The PDK used here is IHP SG13G2 with a modified .lib file: the timing, capacitance and power values were changed, while the .lef, .gds and wire RC files are unchanged. All results below are for the modified .lib, and differ from what the original PDK gives.

--- config.mk ---
export PLATFORM = ihp-sg13g2
export DESIGN_NAME = uart_tx_queue_flat
export DESIGN_NICKNAME = d
export VERILOG_FILES = /design/src/rtl/uart_tx_queue_if.sv /design/src/rtl/uart_tx_queue.sv /design/src/flat_wrapper.sv
export SDC_FILE = /design/constraint.sdc
export NUM_CORES = 1
export LEC_CHECK = 0
export ABC_AREA = 1
export BUFFER_PORTS_ARGS = -buffer_cell sg13g2_buf_2
export CORE_MARGIN = 24
export CORE_UTILIZATION = 35
export CTS_BUF_LIST = sg13g2_buf_4 sg13g2_buf_8 sg13g2_buf_16
export DETAILED_ROUTE_END_ITERATION = 6
export LIB_FILES = /design/modified/sg13g2_stdcell_typ_1p20V_25C.lib
export PLACE_DENSITY = 0.53
export REMOVE_ABC_BUFFERS = 1
export SLEW_MARGIN = 0
export SYNTH_ARGS = -nofsm -noshare
export SYNTH_HDL_FRONTEND = slang
export SYNTH_SLANG_ARGS = --single-unit
export TNS_END_PERCENT = 100
--- constraint.sdc ---
create_clock -name clk -period 1.4 [get_ports clk]
set_clock_uncertainty 0.15 [all_clocks]
set_input_delay 0.28 -clock clk [delete_from_list [all_inputs] [get_ports clk]]
set_output_delay 0.28 -clock clk [all_outputs]
set_load 0.005 [all_outputs]
--- src/rtl/uart_tx_queue_if.sv ---
// Producer/transmitter-facing signal bundle for uart_tx_queue.
// The master side is the environment; the slave side is the queue itself.
interface uart_tx_queue_if #(
    parameter int DEPTH_LOG2 = 4
);
    logic                  wr_en;
    logic [7:0]            wr_data;
    logic                  full;
    logic                  empty;
    logic [DEPTH_LOG2:0]   level;
    logic                  tx_start;
    logic [7:0]            tx_data;
    logic                  tx_busy;

    modport master (
        output wr_en, wr_data, tx_busy,
        input  full, empty, level, tx_start, tx_data
    );

    modport slave (
        input  wr_en, wr_data, tx_busy,
        output full, empty, level, tx_start, tx_data
    );
endinterface

--- src/rtl/uart_tx_queue.sv ---
// Byte FIFO and launch sequencer feeding an 8N1 UART transmitter's start/data/busy handshake.
// Define UART_TXQ_DROP_CNT_EN to add a 16-bit saturating count of pushes dropped while full.
module uart_tx_queue #(
    parameter int DEPTH_LOG2 = 4
) (
    input  logic            clk,
    input  logic            rst_n,
    uart_tx_queue_if.slave  bus
`ifdef UART_TXQ_DROP_CNT_EN
    ,
    output logic [15:0]     drop_cnt
`endif
);
    localparam int DEPTH = 1 << DEPTH_LOG2;
    localparam logic [DEPTH_LOG2:0] LVL_FULL = (DEPTH_LOG2 + 1)'(DEPTH);

    typedef enum logic [1:0] {
        IDLE,
        WAIT_BUSY,
        WAIT_DONE
    } state_t;

    state_t                state, state_next;
    logic [7:0]            mem [DEPTH];
    logic [DEPTH_LOG2-1:0] wr_ptr, rd_ptr;
    logic [DEPTH_LOG2:0]   level_q, level_next;
    logic                  full_q, empty_q;
    logic [1:0]            wait_cnt, wait_cnt_next;
    logic                  tx_start_q, tx_start_next;
    logic [7:0]            tx_data_q, tx_data_next;
    logic                  push, pop;

    // Full is judged on the registered level, so a push in a pop cycle while full is dropped.
    assign push       = bus.wr_en && !full_q;
    assign level_next = level_q + (DEPTH_LOG2 + 1)'(push) - (DEPTH_LOG2 + 1)'(pop);

    always_comb begin
        state_next    = state;
        wait_cnt_next = wait_cnt;
        tx_start_next = 1'b0;
        tx_data_next  = tx_data_q;
        pop           = 1'b0;
        case (state)
            IDLE: begin
                if (!empty_q && !bus.tx_busy) begin
                    pop           = 1'b1;
                    tx_start_next = 1'b1;
                    tx_data_next  = mem[rd_ptr];
                    wait_cnt_next = 2'd0;
                    state_next    = WAIT_BUSY;
                end
            end
            // Give up after four cycles without busy so a lost launch cannot wedge the queue.
            WAIT_BUSY: begin
                if (bus.tx_busy) begin
                    state_next = WAIT_DONE;
                end else if (wait_cnt == 2'd3) begin
                    state_next = IDLE;
                end else begin
                    wait_cnt_next = wait_cnt + 2'd1;
                end
            end
            WAIT_DONE: begin
                if (!bus.tx_busy) begin
                    state_next = IDLE;
                end
            end
            default: state_next = IDLE;
        endcase
    end

    always_ff @(posedge clk or negedge rst_n) begin
        if (!rst_n) begin
            state      <= IDLE;
            wait_cnt   <= 2'd0;
            tx_start_q <= 1'b0;
            tx_data_q  <= 8'h00;
        end else begin
            state      <= state_next;
            wait_cnt   <= wait_cnt_next;
            tx_start_q <= tx_start_next;
            tx_data_q  <= tx_data_next;
        end
    end

    always_ff @(posedge clk or negedge rst_n) begin
        if (!rst_n) begin
            wr_ptr  <= '0;
            rd_ptr  <= '0;
            level_q <= '0;
            full_q  <= 1'b0;
            empty_q <= 1'b1;
        end else begin
            if (push) begin
                wr_ptr <= wr_ptr + DEPTH_LOG2'(1);
            end
            if (pop) begin
                rd_ptr <= rd_ptr + DEPTH_LOG2'(1);
            end
            level_q <= level_next;
            full_q  <= (level_next == LVL_FULL);
            empty_q <= (level_next == '0);
        end
    end

    // Storage carries no reset; a byte is only readable once level counts it.
    always_ff @(posedge clk) begin
        if (push) begin
            mem[wr_ptr] <= bus.wr_data;
        end
    end

`ifdef UART_TXQ_DROP_CNT_EN
    logic [15:0] drop_q;

    always_ff @(posedge clk or negedge rst_n) begin
        if (!rst_n) begin
            drop_q <= 16'h0000;
        end else if (bus.wr_en && full_q && (drop_q != 16'hFFFF)) begin
            drop_q <= drop_q + 16'd1;
        end
    end

    assign drop_cnt = drop_q;
`endif

    assign bus.full     = full_q;
    assign bus.empty    = empty_q;
    assign bus.level    = level_q;
    assign bus.tx_start = tx_start_q;
    assign bus.tx_data  = tx_data_q;
endmodule

--- src/flat_wrapper.sv ---
// flat-port wrapper written by rule: the top's interface ports become plain ports
module uart_tx_queue_flat 
#(
    parameter int DEPTH_LOG2 = 4
)
  (clk, rst_n, bus_wr_en, bus_wr_data, bus_tx_busy, bus_full, bus_empty, bus_level, bus_tx_start, bus_tx_data);
  uart_tx_queue_if #(.DEPTH_LOG2(DEPTH_LOG2)) bus_i ();
  input  logic clk;
  input  logic rst_n;
  input wire logic [$bits(bus_i.wr_en)-1:0] bus_wr_en;
  input wire logic [$bits(bus_i.wr_data)-1:0] bus_wr_data;
  input wire logic [$bits(bus_i.tx_busy)-1:0] bus_tx_busy;
  output wire logic [$bits(bus_i.full)-1:0] bus_full;
  output wire logic [$bits(bus_i.empty)-1:0] bus_empty;
  output wire logic [$bits(bus_i.level)-1:0] bus_level;
  output wire logic [$bits(bus_i.tx_start)-1:0] bus_tx_start;
  output wire logic [$bits(bus_i.tx_data)-1:0] bus_tx_data;
  assign bus_i.wr_en = bus_wr_en;
  assign bus_i.wr_data = bus_wr_data;
  assign bus_i.tx_busy = bus_tx_busy;
  assign bus_full = bus_i.full;
  assign bus_empty = bus_i.empty;
  assign bus_level = bus_i.level;
  assign bus_tx_start = bus_i.tx_start;
  assign bus_tx_data = bus_i.tx_data;
  uart_tx_queue #(.DEPTH_LOG2(DEPTH_LOG2)) u_core (.clk(clk), .rst_n(rst_n), .bus(bus_i));
endmodule
--- ihp-sg13g2_excerpts/config.mk ---
# From ihp-sg13g2/config.mk (excerpt)
# The design's config.mk overrides what is set with ?=.
export DONT_USE_CELLS += \
sg13g2_lgcp_1 \
sg13g2_sighold \
sg13g2_slgcp_1 \
sg13g2_dfrbp_2
export MIN_ROUTING_LAYER    ?= Metal2
export MAX_ROUTING_LAYER    ?= Metal5
--- ihp-sg13g2_excerpts/tech.lef ---
# From ihp-sg13g2/lef/sg13g2_tech.lef (excerpt)
LAYER Metal2
  TYPE ROUTING ;
  DIRECTION VERTICAL ;
  PITCH 0.48 ;
  WIDTH 0.20 ;
END Metal2
LAYER Metal3
  TYPE ROUTING ;
  DIRECTION HORIZONTAL ;
  PITCH 0.42 ;
  WIDTH 0.20 ;
END Metal3
LAYER Metal4
  TYPE ROUTING ;
  DIRECTION VERTICAL ;
  PITCH 0.48 ;
  WIDTH 0.20 ;
END Metal4
LAYER Metal5
  TYPE ROUTING ;
  DIRECTION HORIZONTAL ;
  PITCH 0.42 ;
  WIDTH 0.20 ;
END Metal5
# From ihp-sg13g2/lef/sg13g2_stdcell.lef (excerpt)
SITE CoreSite
  CLASS CORE ;
  SIZE 0.48 BY 3.78 ;
END CoreSite
--- ihp-sg13g2_excerpts/setRC.tcl ---
# From ihp-sg13g2/setRC.tcl (excerpt)
# Resistance in kohm and capacitance in pF, per um of wire. Final timing uses extracted values instead.
set_layer_rc -layer Metal2 -resistance 2.53519E-03 -capacitance 1.69121E-04
set_layer_rc -layer Metal3 -resistance 1.54329E-03 -capacitance 1.82832E-04
set_layer_rc -layer Metal4 -resistance 6.31424E-04 -capacitance 1.66454E-04
set_layer_rc -layer Metal5 -resistance 6.84051E-04 -capacitance 8.57431E-05
set_wire_rc -signal -resistance 2.07259E-03 -capacitance 1.73072E-04
set_wire_rc -clock -resistance 2.48603E-03 -capacitance 1.44812E-04
--- ihp-sg13g2_excerpts/modified/cells.lib ---
/* Modified .lib (not the original IHP SG13G2 values) */
/* Excerpt of the modified library that the flow read. It holds, for a selection of cell families,
   the type with the most instances after synthesis of run 1. Some cells of the worst setup path
   after synthesis of run 1 are included. Delay tables are given for some arcs of that path, cut to
   the rows and columns near its slews and loads. Where several tables fit an arc's edges, the
   slowest sets its delay; tables that set no delay on this path are left out. Further tables are
   examples, with their first few index points only. Everything else is left out. */
/* /design/modified/sg13g2_stdcell_typ_1p20V_25C.lib (modified) */
library (sg13g2_stdcell_typ_1p20V_25C) {
  delay_model : table_lookup;
  capacitive_load_unit (1,pf);
  leakage_power_unit : "1pW";
  time_unit : "1ns";
  voltage_unit : "1V";
  nom_voltage : 1.2;
  power_lut_template (POWER_7x7ds1) {
    variable_1 : input_transition_time;
    variable_2 : total_output_net_capacitance;
  }
  lu_table_template (TIMING_DELAY_7x7ds1) {
    variable_1 : input_net_transition;
    variable_2 : total_output_net_capacitance;
  }
  power_lut_template (passive_POWER_7x1ds1) {
    variable_1 : input_transition_time;
  }
  cell (sg13g2_a21oi_1) {
    area : 9.072;
    cell_leakage_power : 97.3055;
    pin (Y) {
      direction : "output";
      function : "!((A1*A2)+B1)";
      max_capacitance : 0.3;
      timing () {
        related_pin : "A1";
        timing_sense : negative_unate;
        timing_type : combinational;
        cell_rise (TIMING_DELAY_7x7ds1) {
          index_1 ("0.0186, 0.0966");
          index_2 ("0.001, 0.0234");
          values ( \
            "0.0492557, 0.187638", \
            "0.0762802, 0.22172" \
          );
        }
      }
    }
    pin (A1) {
      direction : "input";
      capacitance : 0.00352629;
    }
    pin (A2) {
      direction : "input";
      capacitance : 0.0035679;
    }
    pin (B1) {
      direction : "input";
      capacitance : 0.0033676;
    }
  }
  cell (sg13g2_and2_1) {
    area : 9.072;
    cell_leakage_power : 83.9421;
    pin (X) {
      direction : "output";
      function : "(A*B)";
      max_capacitance : 0.3;
      timing () {
        related_pin : "A";
        timing_sense : positive_unate;
        timing_type : combinational;
        cell_rise (TIMING_DELAY_7x7ds1) {
          index_1 ("0.0186, 0.0966, 0.174");
          index_2 ("0.001, 0.0234");
          values ( \
            "0.0576788, 0.117521", \
            "0.0856839, 0.146373", \
            "0.104062, 0.16547" \
          );
        }
      }
    }
    pin (A) {
      direction : "input";
      capacitance : 0.00361044;
    }
    pin (B) {
      direction : "input";
      capacitance : 0.00360129;
    }
  }
  cell (sg13g2_buf_1) {
    area : 7.2576;
    cell_leakage_power : 87.1504;
    pin (X) {
      direction : "output";
      function : "A";
      max_capacitance : 0.3;
    }
    pin (A) {
      direction : "input";
      capacitance : 0.00271607;
    }
  }
  cell (sg13g2_buf_4) {
    area : 14.5152;
    pin (X) {
      direction : "output";
      function : "A";
      max_capacitance : 1.2;
      timing () {
        related_pin : "A";
        timing_sense : positive_unate;
        timing_type : combinational;
        cell_fall (TIMING_DELAY_7x7ds1) {
          index_1 ("0.0186, 0.0966, 0.174");
          index_2 ("0.001, 0.0936");
          values ( \
            "0.0649424, 0.131712", \
            "0.103839, 0.171657", \
            "0.129506, 0.199494" \
          );
        }
      }
    }
    pin (A) {
      direction : "input";
      capacitance : 0.00444258;
    }
  }
  cell (sg13g2_dfrbpq_1) {
    area : 48.9888;
    cell_leakage_power : 306.31;
    pin (Q) {
      direction : "output";
      function : "IQ";
      max_capacitance : 0.3;
      timing () {
        related_pin : "CLK";
        timing_sense : non_unate;
        timing_type : rising_edge;
        cell_rise (TIMING_DELAY_7x7ds1) {
          index_1 ("0.0186, 0.0966, 0.174");
          index_2 ("0.001, 0.0234");
          values ( \
            "0.198516, 0.281376", \
            "0.246231, 0.329822", \
            "0.278831, 0.362268" \
          );
        }
      }
    }
    pin (CLK) {
      direction : "input";
      capacitance : 0.00304665;
      internal_power () {
        rise_power (passive_POWER_7x1ds1) {
          index_1 ("0.0186, 0.0966");
          values ( \
            "0.00938978, 0.00906142" \
          );
        }
      }
    }
    pin (D) {
      direction : "input";
      capacitance : 0.00156158;
    }
    pin (RESET_B) {
      direction : "input";
      capacitance : 0.00559533;
    }
    ff (IQ,IQN) {
      clear : "RESET_B'";
      clocked_on : "CLK";
      next_state : "D";
    }
  }
  cell (sg13g2_inv_1) {
    area : 5.4432;
    cell_leakage_power : 47.2524;
    pin (Y) {
      direction : "output";
      function : "!(A)";
      max_capacitance : 0.3;
    }
    pin (A) {
      direction : "input";
      capacitance : 0.00301082;
    }
  }
  cell (sg13g2_inv_4) {
    area : 10.8864;
    pin (Y) {
      direction : "output";
      function : "!(A)";
      max_capacitance : 1.2;
      timing () {
        related_pin : "A";
        timing_sense : negative_unate;
        timing_type : combinational;
        cell_fall (TIMING_DELAY_7x7ds1) {
          index_1 ("0.174, 0.3294");
          index_2 ("0.001, 0.0936");
          values ( \
            "0.0539108, 0.204696", \
            "0.067304, 0.273314" \
          );
        }
      }
    }
    pin (A) {
      direction : "input";
      capacitance : 0.0117822;
    }
  }
  cell (sg13g2_mux2_1) {
    area : 18.144;
    cell_leakage_power : 224.168;
    pin (X) {
      direction : "output";
      function : "(!S*A0)+(S*A1)";
      max_capacitance : 0.3;
      timing () {
        related_pin : "A0";
        timing_sense : positive_unate;
        timing_type : combinational;
        cell_rise (TIMING_DELAY_7x7ds1) {
          index_1 ("0.0186, 0.0966");
          index_2 ("0.001, 0.0234, 0.039");
          values ( \
            "0.0762072, 0.144328, 0.187146", \
            "0.110464, 0.178905, 0.221816" \
          );
        }
      }
    }
    pin (A0) {
      direction : "input";
      capacitance : 0.0040596;
    }
    pin (A1) {
      direction : "input";
      capacitance : 0.00421153;
    }
    pin (S) {
      direction : "input";
      capacitance : 0.00737345;
    }
  }
  cell (sg13g2_nand2_1) {
    area : 7.2576;
    cell_leakage_power : 42.2477;
    pin (Y) {
      direction : "output";
      function : "!(A*B)";
      max_capacitance : 0.3;
      internal_power () {
        related_pin : "B";
        rise_power (POWER_7x7ds1) {
          index_1 ("0.0186, 0.0966");
          index_2 ("0.001, 0.0234");
          values ( \
            "0.00161125, 0.00173311", \
            "0.00148524, 0.00162067" \
          );
        }
      }
    }
    pin (A) {
      direction : "input";
      capacitance : 0.00291479;
    }
    pin (B) {
      direction : "input";
      capacitance : 0.0030079;
    }
  }
  cell (sg13g2_nand2b_2) {
    area : 14.5152;
    pin (Y) {
      direction : "output";
      function : "!(!A_N*B)";
      max_capacitance : 0.6;
      timing () {
        related_pin : "B";
        timing_sense : negative_unate;
        timing_type : combinational;
        cell_fall (TIMING_DELAY_7x7ds1) {
          index_1 ("0.0966, 0.174");
          index_2 ("0.001, 0.0468, 0.078");
          values ( \
            "0.062142, 0.218081, 0.304449", \
            "0.0771116, 0.264006, 0.355634" \
          );
        }
      }
    }
    pin (A_N) {
      direction : "input";
      capacitance : 0.00222168;
    }
    pin (B) {
      direction : "input";
      capacitance : 0.00567182;
    }
  }
  cell (sg13g2_nor2_1) {
    area : 7.2576;
    cell_leakage_power : 72.9727;
    pin (Y) {
      direction : "output";
      function : "!(A+B)";
      max_capacitance : 0.3;
    }
    pin (A) {
      direction : "input";
      capacitance : 0.00422655;
    }
    pin (B) {
      direction : "input";
      capacitance : 0.00405749;
    }
  }
  cell (sg13g2_nor2_2) {
    area : 10.8864;
    pin (Y) {
      direction : "output";
      function : "!(A+B)";
      max_capacitance : 0.3;
      timing () {
        related_pin : "B";
        timing_sense : negative_unate;
        timing_type : combinational;
        cell_rise (TIMING_DELAY_7x7ds1) {
          index_1 ("0.0186, 0.0966");
          index_2 ("0.001, 0.0234, 0.039");
          values ( \
            "0.0382049, 0.12216, 0.178319", \
            "0.0634494, 0.163888, 0.221308" \
          );
        }
      }
    }
    pin (A) {
      direction : "input";
      capacitance : 0.00806661;
    }
    pin (B) {
      direction : "input";
      capacitance : 0.00779;
    }
  }
  cell (sg13g2_nor2b_2) {
    area : 12.7008;
    pin (Y) {
      direction : "output";
      function : "!(A+!B_N)";
      max_capacitance : 0.6;
      timing () {
        related_pin : "B_N";
        timing_sense : positive_unate;
        timing_type : combinational;
        cell_rise (TIMING_DELAY_7x7ds1) {
          index_1 ("0.0186, 0.0966");
          index_2 ("0.001, 0.0468");
          values ( \
            "0.0966255, 0.263198", \
            "0.143398, 0.310116" \
          );
        }
      }
    }
    pin (A) {
      direction : "input";
      capacitance : 0.00788359;
    }
    pin (B_N) {
      direction : "input";
      capacitance : 0.00372585;
    }
  }
  cell (sg13g2_o21ai_1) {
    area : 9.072;
    cell_leakage_power : 62.0536;
    pin (Y) {
      direction : "output";
      function : "!((A1+A2)*B1)";
      max_capacitance : 0.3;
      timing () {
        related_pin : "B1";
        timing_sense : negative_unate;
        timing_type : combinational;
        when : "(!A1 * A2)";
        cell_fall (TIMING_DELAY_7x7ds1) {
          index_1 ("0.0186, 0.0966");
          index_2 ("0.001, 0.0234");
          values ( \
            "0.0241207, 0.0990826", \
            "0.0405418, 0.130275" \
          );
        }
      }
      internal_power () {
        related_pin : "B1";
        rise_power (POWER_7x7ds1) {
          index_1 ("0.0186, 0.0966");
          index_2 ("0.001, 0.0234");
          values ( \
            "0.00195054, 0.00254204", \
            "0.0017739, 0.00227019" \
          );
        }
      }
    }
    pin (A1) {
      direction : "input";
      capacitance : 0.00468645;
    }
    pin (A2) {
      direction : "input";
      capacitance : 0.00464343;
    }
    pin (B1) {
      direction : "input";
      capacitance : 0.00446139;
    }
  }
  cell (sg13g2_tiehi) {
    area : 7.2576;
    cell_leakage_power : 45.8722;
    pin (L_HI) {
      direction : "output";
      function : "1";
    }
  }
  cell (sg13g2_xnor2_1) {
    area : 14.5152;
    cell_leakage_power : 122.703;
    pin (Y) {
      direction : "output";
      function : "!(A^B)";
      max_capacitance : 0.3;
      timing () {
        related_pin : "A";
        timing_sense : non_unate;
        timing_type : combinational;
        cell_rise (TIMING_DELAY_7x7ds1) {
          index_1 ("0.0186, 0.0966");
          index_2 ("0.001, 0.0234, 0.039");
          values ( \
            "0.0489565, 0.167773, 0.248712", \
            "0.073744, 0.196725, 0.277991" \
          );
        }
      }
    }
    pin (A) {
      direction : "input";
      capacitance : 0.00809538;
    }
    pin (B) {
      direction : "input";
      capacitance : 0.00732717;
    }
  }
}
The following results are with the modified .lib, not the original.
Cells and area after synthesis of run 1, for the excerpt's cell types
Cells by type
  o21ai_1: count 197, total area 1787.2 µm²
  dfrbpq_1: count 156, total area 7642.3 µm²
  nand2_1: count 143, total area 1037.8 µm²
  inv_1: count 53, total area 288.5 µm²
  a21oi_1: count 31, total area 281.2 µm²
  nor2_1: count 22, total area 159.7 µm²
  buf_1: count 18, total area 130.6 µm²
  buf_4: count 16, total area 232.2 µm²
  xnor2_1: count 8, total area 116.1 µm²
  nor2_2: count 6, total area 65.3 µm²
  and2_1: count 4, total area 36.3 µm²
  mux2_1: count 3, total area 54.4 µm²
  inv_4: count 3, total area 32.7 µm²
  nand2b_2: count 1, total area 14.5 µm²
  nor2b_2: count 1, total area 12.7 µm²
  tiehi: count 1, total area 7.3 µm²
  other types (17): count 135, total area 1558.3 µm²
  all cells: count 798, total area 13457.1 µm²

Slew, load and delay along the worst setup path after synthesis of run 1
OpenSTA, ideal clock, no wires.
Launch
  path kind: input -> register
  arrival at the input port: 0.2800 ns
Arcs
  nor2b_2: arc B_N->Y, transitions rise->rise, input transition 0.0000 ns, load 0.0298 pF, arc delay 0.1903 ns
  inv_4: arc A->Y, transitions rise->fall, input transition 0.1752 ns, load 0.0326 pF, arc delay 0.1055 ns
  nor2_2: arc B->Y, transitions fall->rise, input transition 0.0766 ns, load 0.0176 pF, arc delay 0.1280 ns
  nand2b_2: arc B->Y, transitions rise->fall, input transition 0.1185 ns, load 0.0089 pF, arc delay 0.0949 ns
  nand2b_1: arc A_N->Y, transitions fall->fall, input transition 0.0717 ns, load 0.0042 pF, arc delay 0.1262 ns
  buf_4: arc A->X, transitions fall->fall, input transition 0.0778 ns, load 0.0374 pF, arc delay 0.1210 ns
  buf_16: arc A->X, transitions fall->fall, input transition 0.0461 ns, load 0.0462 pF, arc delay 0.0876 ns
  nand2_2: arc A->Y, transitions fall->rise, input transition 0.0265 ns, load 0.0046 pF, arc delay 0.0354 ns
  o21ai_1: arc B1->Y, transitions rise->fall, input transition 0.0371 ns, load 0.0016 pF, arc delay 0.0300 ns
At the end point
  arrival: 1.1991 ns
  required time: 1.0906 ns
  setup slack: -0.1085 ns

The following results are with the modified .lib, not the original.
==> results of run 1 <==
## cells in the mapped netlist, types with 2 or more instances
cell type,number
o21ai_1,197
dfrbpq_1,156
nand2_1,143
inv_1,53
a21oi_1,31
nand3_1,30
nand2_2,27
nor2_1,22
buf_1,18
buf_2,17
buf_4,16
a221oi_1,10
nand2b_1,9
xnor2_1,8
a22oi_1,7
a21o_1,6
nor2_2,6
nor2b_1,6
and2_1,4
buf_16,4
nor3_1,4
inv_2,3
inv_4,3
mux2_1,3
nor4_1,3
xor2_1,3
a21oi_2,2
and3_1,2
## power groups by stage
stage               logic, uW  clock network (uW)  registers [uW]
finish                   6080                4070            8500
global route             6780                4320            8680
CTS                      5940                4120            8520
detailed placement       5580                   0            8530
global placement         5520                   0            8510
floorplan                3060                   0            8410
## per-layer routing
layer   up-vias  track usage  wire (um)
Metal1     3352            -          -
Metal2     2740        0.148      15000
Metal5        -            0          0
Metal3       31        0.109      12700
Metal4        0            0        181
## state kept, by name, summed over array words and instances (netlist names)
name                 flops
u_core.mem             128
u_core.rd_ptr            4
u_core.bus.tx_data       8
u_core.bus.empty         1
u_core.bus.level         5
u_core.bus.full          1
u_core.wait_cnt          2
u_core.state             2
u_core.bus.tx_start      1
u_core.wr_ptr            4
## critical path: cells and delay by family (launching register included)
| family | cells | cell delay [ns] |
|---|---|---|
| DFF | 1 | 0.26 |
| buffers and inverters | 4 | 0.31 |
| AOI/OAI and AO/OA | 2 | 0.19 |
| and+or+nand+nor | 6 | 0.53 |
## worst paths after layout
| check | start | endpoint | slack (ns) | cells past startpoint |
|---|---|---|---|---|
| setup / recovery | u_core.bus.empty | u_core.bus.empty | -0.21 | 12 |
| hold / removal | bus_tx_busy | u_core.state[1] | 0.02 | 4 |
| setup reg to reg | u_core.bus.empty | u_core.bus.empty | -0.21 | 12 |
| hold reg to reg | u_core.mem[10][4] | u_core.mem[10][4] | 0.21 | 2 |
| max in group asynchronous | rst_n | u_core.bus.tx_data[0] | 0.31 | 3 |
| min in group asynchronous | rst_n | u_core.bus.empty | 0.39 | 2 |
## stage by stage
step           utilization  worst slack [ns]  instances  cell area (um^2)
3_3_place_gp         0.421            -0.286       1063             15900
6_report             0.480            -0.206       1147             18100
2_1_floorplan            -             -1.31        869             13700
4_1_cts              0.473            -0.201       1131             17900
5_1_grt              0.480            -0.321       1147             18100
3_5_place_dp         0.421            -0.265       1063             15900
## cells by family (layout without fill, tap and decap cells)
| family | after synthesis | in the layout |
|---|---|---|
| mux | 3 | 3 |
| flops | 156 | 156 |
| simple gates | 259 | 259 |
| buf+inv | 115 | 337 |
| compound gates | 253 | 253 |
| other cells | 1 | 128 |
| xor+xnor | 11 | 11 |
## timing repair
action / in CTS / in global routing
hold buffers: 5 / 0
resized for setup: 44 / 23
gates cloned: 0 / 0
endpoints found under the setup margin: 149 / 152
setup buffers: 10 / 17
hold endpoints to repair: 8 / 0
pin swaps: 30 / 19
## final cells by class
| cell class | instances | area (um^2) | area share |
|---|---|---|---|
| sequential | 156 | 7650 | 0.422 |
| multi-input combinational | 526 | 4880 | 0.269 |
| timing repair buffer | 225 | 2750 | 0.152 |
| clock buffer | 49 | 1500 | 0.0831 |
| tie | 128 | 929 | 0.0513 |
| inverter | 59 | 379 | 0.0209 |
| clock inverter | 4 | 21.8 | 0.00120 |
==> impl_metrics.toml, run 1 <==
[synth]
synth_top_area_share = 0.568
synth-xor-area-share = 0.0119
synth_comb_area_leader = "compound AO/OA/AOI/OAI gates"
synth_cell_types = 33
ys_seq_area_frac = 0.568
synth-compound-area-share = 0.178
synth-simple-area-share = 0.159
syn_inst = 798
yosys.area.top_type = "dfrbpq_1"
synth_ff_type = "dfrbpq_1"
synth_area_um2 = 13500
yosysWarnings = 1
synth.area.mux_share = 0.00404
synth_seq_cells = 156
syn_area_per_cell_um2 = 16.9
synthTopCellsByArea = "dfrbpq_1 57%, o21ai_1 13%, nand2_1 7.7%"

[die]
core_um2 = 37800
pin_count = 28
dieWidth_um = 244
start_util = 0.356
taps = 0
die_h_um = 244
die_area_um2 = 59600
row_count = 51

[layout]
nets = 1157
layout_commonest_cell = "o21ai_1"
fillers = 2264
syn_to_final_growth_pct = 34.5
antennaDiodeCount = 0
final_cell_mix = "197 x o21ai_1, 153 x dfrbpq_1, 137 x nand2_1"
layout-drive-gt1-share = 0.219

[pwr]
vdd_drop_max_v = 0.0161
leakage_uw = 1.03
power_frac_clock = 0.218
finalPower_uw = 18600
swShare = 0.335
p_seq_frac = 0.456
cell_internal_pwr_uw = 12400
p_switching_uw = 6240
p_comb_frac = 0.326
powerDensity_nw_per_um2 = 1030

[sta]
setup_tns_ns = -7.96
fin_crit_sh = 1.15
hold_violations = 0
tightest_slew_ns = 0.352
hold_slack_ns = 0.0232
grt_setup_unrepaired = "yes"
min_period_ns = 1.61
maxSlewHeadroom = 0.860
drv_fanout = 1
fmax_ghz = 0.623
setup_viol = 132
setup_slack_ns = -0.206
final_max_slew_viol_count = 0

[global_route]
gr-total-overflow = 0
grt_usage = 0.0634
grt_pass1_wl_um = 42900
first_global_vias = 6416
antenna_found_initial = 0
grt_max_degree = 17

[clock_network]
clock_latency_ns = 0.42
cts.clk_slew.worst_paths_ns = 0.03
clock_sinks = 156
cts_buffers = 49
cts_tree = "built"
cts_root_buf = "buf_8"
cts_max_path_buffers = 3
htreeDepth = 5

[routing]
wl_per_cell_um = 24.2
vias = 6123
dr.pass1.iters = 4
drcViolationCount = 0
via_per_inst = 5.34
antenna_left = 0
first_iter_violations = 240
wirelength_um = 27800

[worst_hold_path]
hp-class = "in -> reg"

[job]
cap_violations = 0

[run_status]
violations = "max-fanout violations, negative setup slack"
status = "complete, but fails checks"

[setup_path]
required_ns = 1.51
cp.arrival_ns = 1.72
crit_path_max_fanout = 4
path_cells = "inv_4, nor2_2, nand3_1, buf_4, buf_1, nor2_2, inv_2, a21oi_2, nand2_2, a21oi_2, and2_1, nand2_1"
cp-start-kind = "flop"
end_kind = "flop"
cp_slowest_cell = "dfrbpq_2"
cpPeakStageDelay_ns = 0.26
crit_type = "reg -> reg"

[placement]
place_congestion = 0.468
port_buffers = 27
hpwlAfterDp_um = 20800
Power figures use the tool's default switching activity.
==> inputs of run 2 (changes only) <==
Settings changed: RECOVER_POWER from default to 50.
The following results are with the modified .lib, not the original.
==> run 2 against run 1 <==
Net effect: the run still ends with max-fanout violations, negative setup slack unresolved; count of clock-buffer cells in the layout stayed put; combinational power about the same; first-iteration DRC count is 2.1% lower; die area is the same; via count hardly changed; total power hardly changed; largest cell class unchanged; worst setup slack about the same; non-clock buffer count stayed put; hold slack about the same; critical path type unchanged; highest routed layer unchanged; design area is essentially flat; critical path depth unchanged; routed wire length about the same.
==> impl_metrics.toml, run 2 (synthesized netlist as in run 1, its figures left out) <==
[setup_path]
crit_path_max_fanout = 4
crit_type = "reg -> reg"
crit_end = "u_core.bus.empty"
end_kind = "flop"
cp-startpoint = "u_core.bus.empty"
required_ns = 1.51
cp.arrival_ns = 1.72
crit_cells = 12
rrSetupSlack_ns = -0.21
reg2reg_from = "u_core.bus.empty"
critPathBufInv = 4
cp-start-kind = "flop"
cpPeakStageDelay_ns = 0.26
r2r.worst_path.cells = 12
crit_family = "simple AND/OR/NAND/NOR gates"
path_cells = "inv_4, nor2_2, nand3_1, buf_4, buf_1, nor2_2, inv_2, a21oi_2, nand2_2, a21oi_2, and2_1, nand2_1"
cp_slowest_cell = "dfrbpq_2"
timing.rr.end = "u_core.bus.empty"

[layout]
final_cell_mix = "197 x o21ai_1, 153 x dfrbpq_1, 137 x nand2_1"
antennaDiodeCount = 0
nets = 1157
largest_register_ffs = 128
layout-drive-gt1-share = 0.216
fillers = 2262
final_cell_area_um2 = 18100
layout_commonest_cell = "o21ai_1"
syn_to_final_growth_pct = 34.5
top_register = "u_core.mem"

[global_route]
first_global_vias = 6416
grt_pass1_wl_um = 42900
antenna_found_initial = 0
gr-total-overflow = 0
grt_max_degree = 17
grt_usage = 0.0634

[placement]
place_ws_ns = -0.265
place_congestion = 0.468
place_area_um2 = 15900
port_buffers = 27
hpwlAfterDp_um = 20800

[die]
die_area_um2 = 59600
row_count = 51
core_um2 = 37800
die_h_um = 244
start_util = 0.356
dieWidth_um = 244
pin_count = 28
taps = 0

[clock_network]
cts_buffers = 49
cts_root_buf = "buf_8"
htreeDepth = 5
cts_tree = "built"
cts.clk_slew.worst_paths_ns = 0.03
clock_sinks = 156
clock_latency_ns = 0.42
cts_max_path_buffers = 3

[sta]
fin_crit_sh = 1.15
tightest_slew_ns = 0.352
hold_slack_ns = 0.0231
drv_fanout = 1
setup_tns_ns = -7.68
fmax_ghz = 0.623
maxSlewHeadroom = 0.860
final_max_slew_viol_count = 0
setup_slack_ns = -0.206
grt_setup_unrepaired = "yes"
setup_viol = 134
hold_violations = 0
min_period_ns = 1.61

[pwr]
power_frac_clock = 0.218
swShare = 0.335
p_seq_frac = 0.456
p_switching_uw = 6240
cell_internal_pwr_uw = 12400
powerDensity_nw_per_um2 = 1030
vdd_drop_max_v = 0.0161
p_comb_frac = 0.326
leakage_uw = 1.04
finalPower_uw = 18600

[routing]
vias = 6121
drcViolationCount = 0
wirelength_um = 27800
wl_per_cell_um = 24.2
dr.pass1.iters = 4
antenna_left = 0
wl_metal2_um = 15000
first_iter_violations = 235
via_per_inst = 5.34
wl_metal3_um = 12700
wl_metal4_um = 176

[worst_hold_path]
hp-class = "in -> reg"

[job]
cap_violations = 0

[run_status]
violations = "max-fanout violations, negative setup slack"
status = "complete, but fails checks"
-- run 2: worst min path at each step --
stage / from / endpoint / slack [ns] / cells past startpoint
after detailed placement: u_core.mem[2][6] / u_core.mem[2][6] / 0.20 / 2
after global routing: bus_tx_busy / u_core.state[1] / 0.02 / 4
after floorplan: u_core.mem[15][6] / u_core.mem[15][6] / 0.19 / 2
final: bus_tx_busy / u_core.state[1] / 0.02 / 4
after CTS: bus_tx_busy / u_core.state[1] / 0.004 / 4
after global placement: u_core.mem[11][3] / u_core.mem[11][3] / 0.20 / 2
-- run 2: layer usage --
| metal | vias to the layer above | share of wire | GRT usage |
|---|---|---|---|
| Metal1 | 3352 | - | - |
| Metal4 | 0 | 0.0063 | 0 |
| Metal3 | 27 | 0.46 | 0.109 |
| Metal2 | 2742 | 0.54 | 0.148 |
| Metal5 | - | 0 | 0 |
-- run 2: cell type report --
| type | instances | area, um^2 | area share |
|---|---|---|---|
| Clock buffer | 49 | 1500 | 0.0831 |
| Timing Repair Buffer | 225 | 2740 | 0.151 |
| Sequential cell | 156 | 7650 | 0.423 |
| Clock inverter | 4 | 21.8 | 0.00120 |
| Tie cell | 128 | 929 | 0.0513 |
| Multi-Input combinational cell | 526 | 4880 | 0.269 |
| Inverter | 59 | 379 | 0.0210 |
-- run 2: through the flow --
| step | util | cells |
|---|---|---|
| final | 0.479 | 1147 |
| after global routing | 0.479 | 1147 |
| after CTS | 0.473 | 1131 |
| after detailed placement | 0.421 | 1063 |
| after global placement | 0.421 | 1063 |
| after floorplan | - | 869 |
-- run 2: power by group through the flow --
stage                     clock network, uW  logic, uW  registers (uW)
after floorplan                           0       3060            8410
after global placement                    0       5520            8510
after detailed placement                  0       5580            8530
after CTS                              4120       5940            8520
after global routing                   4320       6780            8680
final                                  4070       6080            8500
-- run 2: worst min-delay path: cells and delay by family --
family                 cells  cell delay (ns)
buffers and inverters      2             0.16
and+or+nand+nor            1             0.06
AOI/OAI and AO/OA          1             0.03
-- run 2: timing repair --
| item | CTS | global route |
|---|---|---|
| cloned | 0 | 0 |
| endpoints found under the hold margin | 8 | 0 |
| setup buffers | 10 | 17 |
| endpoints found under the setup margin | 149 | 152 |
| pin swaps | 30 | 19 |
| resized for setup | 44 | 23 |
| hold buffers | 5 | 0 |
==> inputs of run 3 (changes only) <==
Settings changed: SKIP_LAST_GASP from default to 1.
The following results are with the modified .lib, not the original.
==> run 3 against run 2 <==
Net effect: the run still ends with max-fanout violations, negative setup slack unresolved; flip-flop and latch count is the same; global-route usage unchanged; design area barely moved; fmax fell by 0.62%; hold slack about the same; sequential power hardly changed.
==> impl_metrics.toml, run 3 (synthesized netlist as in run 1, its figures left out) <==
[run_status]
status = "complete, but fails checks"
violations = "max-fanout violations, negative setup slack"

[clock_network]
cts.clk_slew.worst_paths_ns = 0.03
clock_sinks = 156
cts_tree = "built"
clock_latency_ns = 0.42
htreeDepth = 5
cts_buffers = 49
cts_root_buf = "buf_8"
cts_max_path_buffers = 3

[sta]
tightest_slew_ns = 0.354
fin_crit_sh = 1.15
setup_slack_ns = -0.216
setup_viol = 139
hold_slack_ns = 0.0232
hold_violations = 0
fmax_ghz = 0.619
grt_setup_unrepaired = "yes"
drv_fanout = 1
maxSlewHeadroom = 0.859
min_period_ns = 1.62
final_max_slew_viol_count = 0

[layout]
syn_to_final_growth_pct = 34.4
largest_register_ffs = 128
final_cell_mix = "197 x o21ai_1, 153 x dfrbpq_1, 137 x nand2_1"
nets = 1157
antennaDiodeCount = 0
layout-drive-gt1-share = 0.215
final_cell_area_um2 = 18100
instances_no_fill = 1147
top_register = "u_core.mem"
layout_commonest_cell = "o21ai_1"

[routing]
wirelength_um = 27800
dr.pass1.iters = 4
first_iter_violations = 234
via_per_inst = 5.33
drcViolationCount = 0
vias = 6112
wl_per_cell_um = 24.2
antenna_left = 0

[pwr]
leakage_uw = 1.04
vdd_drop_max_v = 0.0161
power_frac_clock = 0.218
p_comb_frac = 0.326
finalPower_uw = 18600
swShare = 0.335
p_seq_frac = 0.456
cell_internal_pwr_uw = 12400
powerDensity_nw_per_um2 = 1030
p_switching_uw = 6240

[setup_path]
rrSetupSlack_ns = -0.22
cp-start-kind = "flop"
end_kind = "flop"
r2r.worst_path.cells = 12
crit_path_max_fanout = 4
required_ns = 1.51
path_cells = "inv_4, nor2_2, nand3_1, buf_4, buf_1, nor2_2, inv_2, a21oi_2, nand2_2, a21oi_2, and2_1, nand2_1"
crit_type = "reg -> reg"
cp.arrival_ns = 1.73
cpPeakStageDelay_ns = 0.26
cp_slowest_cell = "dfrbpq_2"

[die]
row_count = 51
dieWidth_um = 244
start_util = 0.356
die_h_um = 244
die_area_um2 = 59600
core_um2 = 37800
pin_count = 28
taps = 0

[global_route]
use_metal4 = 0
antenna_found_initial = 0
grt_pass1_wl_um = 42900
busiest_layer = "Metal2"
first_global_vias = 6415
grt_max_degree = 17
grt_usage = 0.0634
metal3_usage = 0.109
metal2_usage = 0.148
gr-total-overflow = 0

[placement]
port_buffers = 27
hpwlAfterDp_um = 20800
place_congestion = 0.468
place_area_um2 = 15900
place_ws_ns = -0.265
dpl.cell_count = 1063

[worst_hold_path]
hp-class = "in -> reg"
hold_path_depth = 4

[job]
cap_violations = 0
-- run 3: changes by cell type in the layout (fill, tap and decap cells not counted) --
cell	delta
a21oi_1	+1
a21oi_2	-1
-- run 3: worst max-delay path, delay by kind of cell, from the launching register on --
| kind | cells | cell delay [ns] |
|---|---|---|
| AOI/OAI and AO/OA | 2 | 0.20 |
| buffers and inverters | 4 | 0.31 |
| and+or+nand+nor | 6 | 0.53 |
| DFF | 1 | 0.26 |
-- run 3: metrics by stage --
step / setup TNS (ns) / utilization
floorplan: -46.13 / -
global placement: -26.36 / 0.421
detailed placement: -28.58 / 0.421
CTS: -12.62 / 0.473
global route: -24.69 / 0.479
finish: -8.60 / 0.479
-- run 3: cell type report --
type | count | area [um^2]
multi-input cells | 526 | 4870
tie cells | 128 | 929
clock buffers | 49 | 1500
inverters | 59 | 379
fillers | 2260 | 19700
repair buffers | 225 | 2740
clock inverters | 4 | 21.8
flip-flops and latches | 156 | 7650
-- run 3: what timing repair did --
action | 4_1_cts | 5_1_grt
endpoints found under the hold margin | 8 | 0
pin swaps | 30 | 18
setup buffers | 10 | 17
hold buffers | 5 | 0
gates resized for setup | 44 | 22
setup endpoints to repair | 149 | 152
-- run 3: per-layer routing --
metal,routed length (um),vias to the layer above
Metal1,-,3355
Metal2,15100,2733
Metal3,12700,24
Metal4,73,0
Metal5,0,-
-- run 3: final timing paths --
kind,end,from
hold reg to reg,u_core.mem[10][4],u_core.mem[10][4]
min in group asynchronous,u_core.bus.empty,rst_n
setup / recovery,u_core.bus.empty,u_core.bus.empty
setup reg to reg,u_core.bus.empty,u_core.bus.empty
hold / removal,u_core.state[1],bus_tx_busy
max in group asynchronous,u_core.bus.tx_data[0],rst_n
-- run 3: power groups by stage --
stage / registers (uW) / logic, uW / clock network (uW)
2_1_floorplan: 8410 / 3060 / 0
3_3_place_gp: 8510 / 5520 / 0
3_5_place_dp: 8530 / 5580 / 0
4_1_cts: 8520 / 5940 / 4120
5_1_grt: 8680 / 6770 / 4320
6_report: 8490 / 6070 / 4070
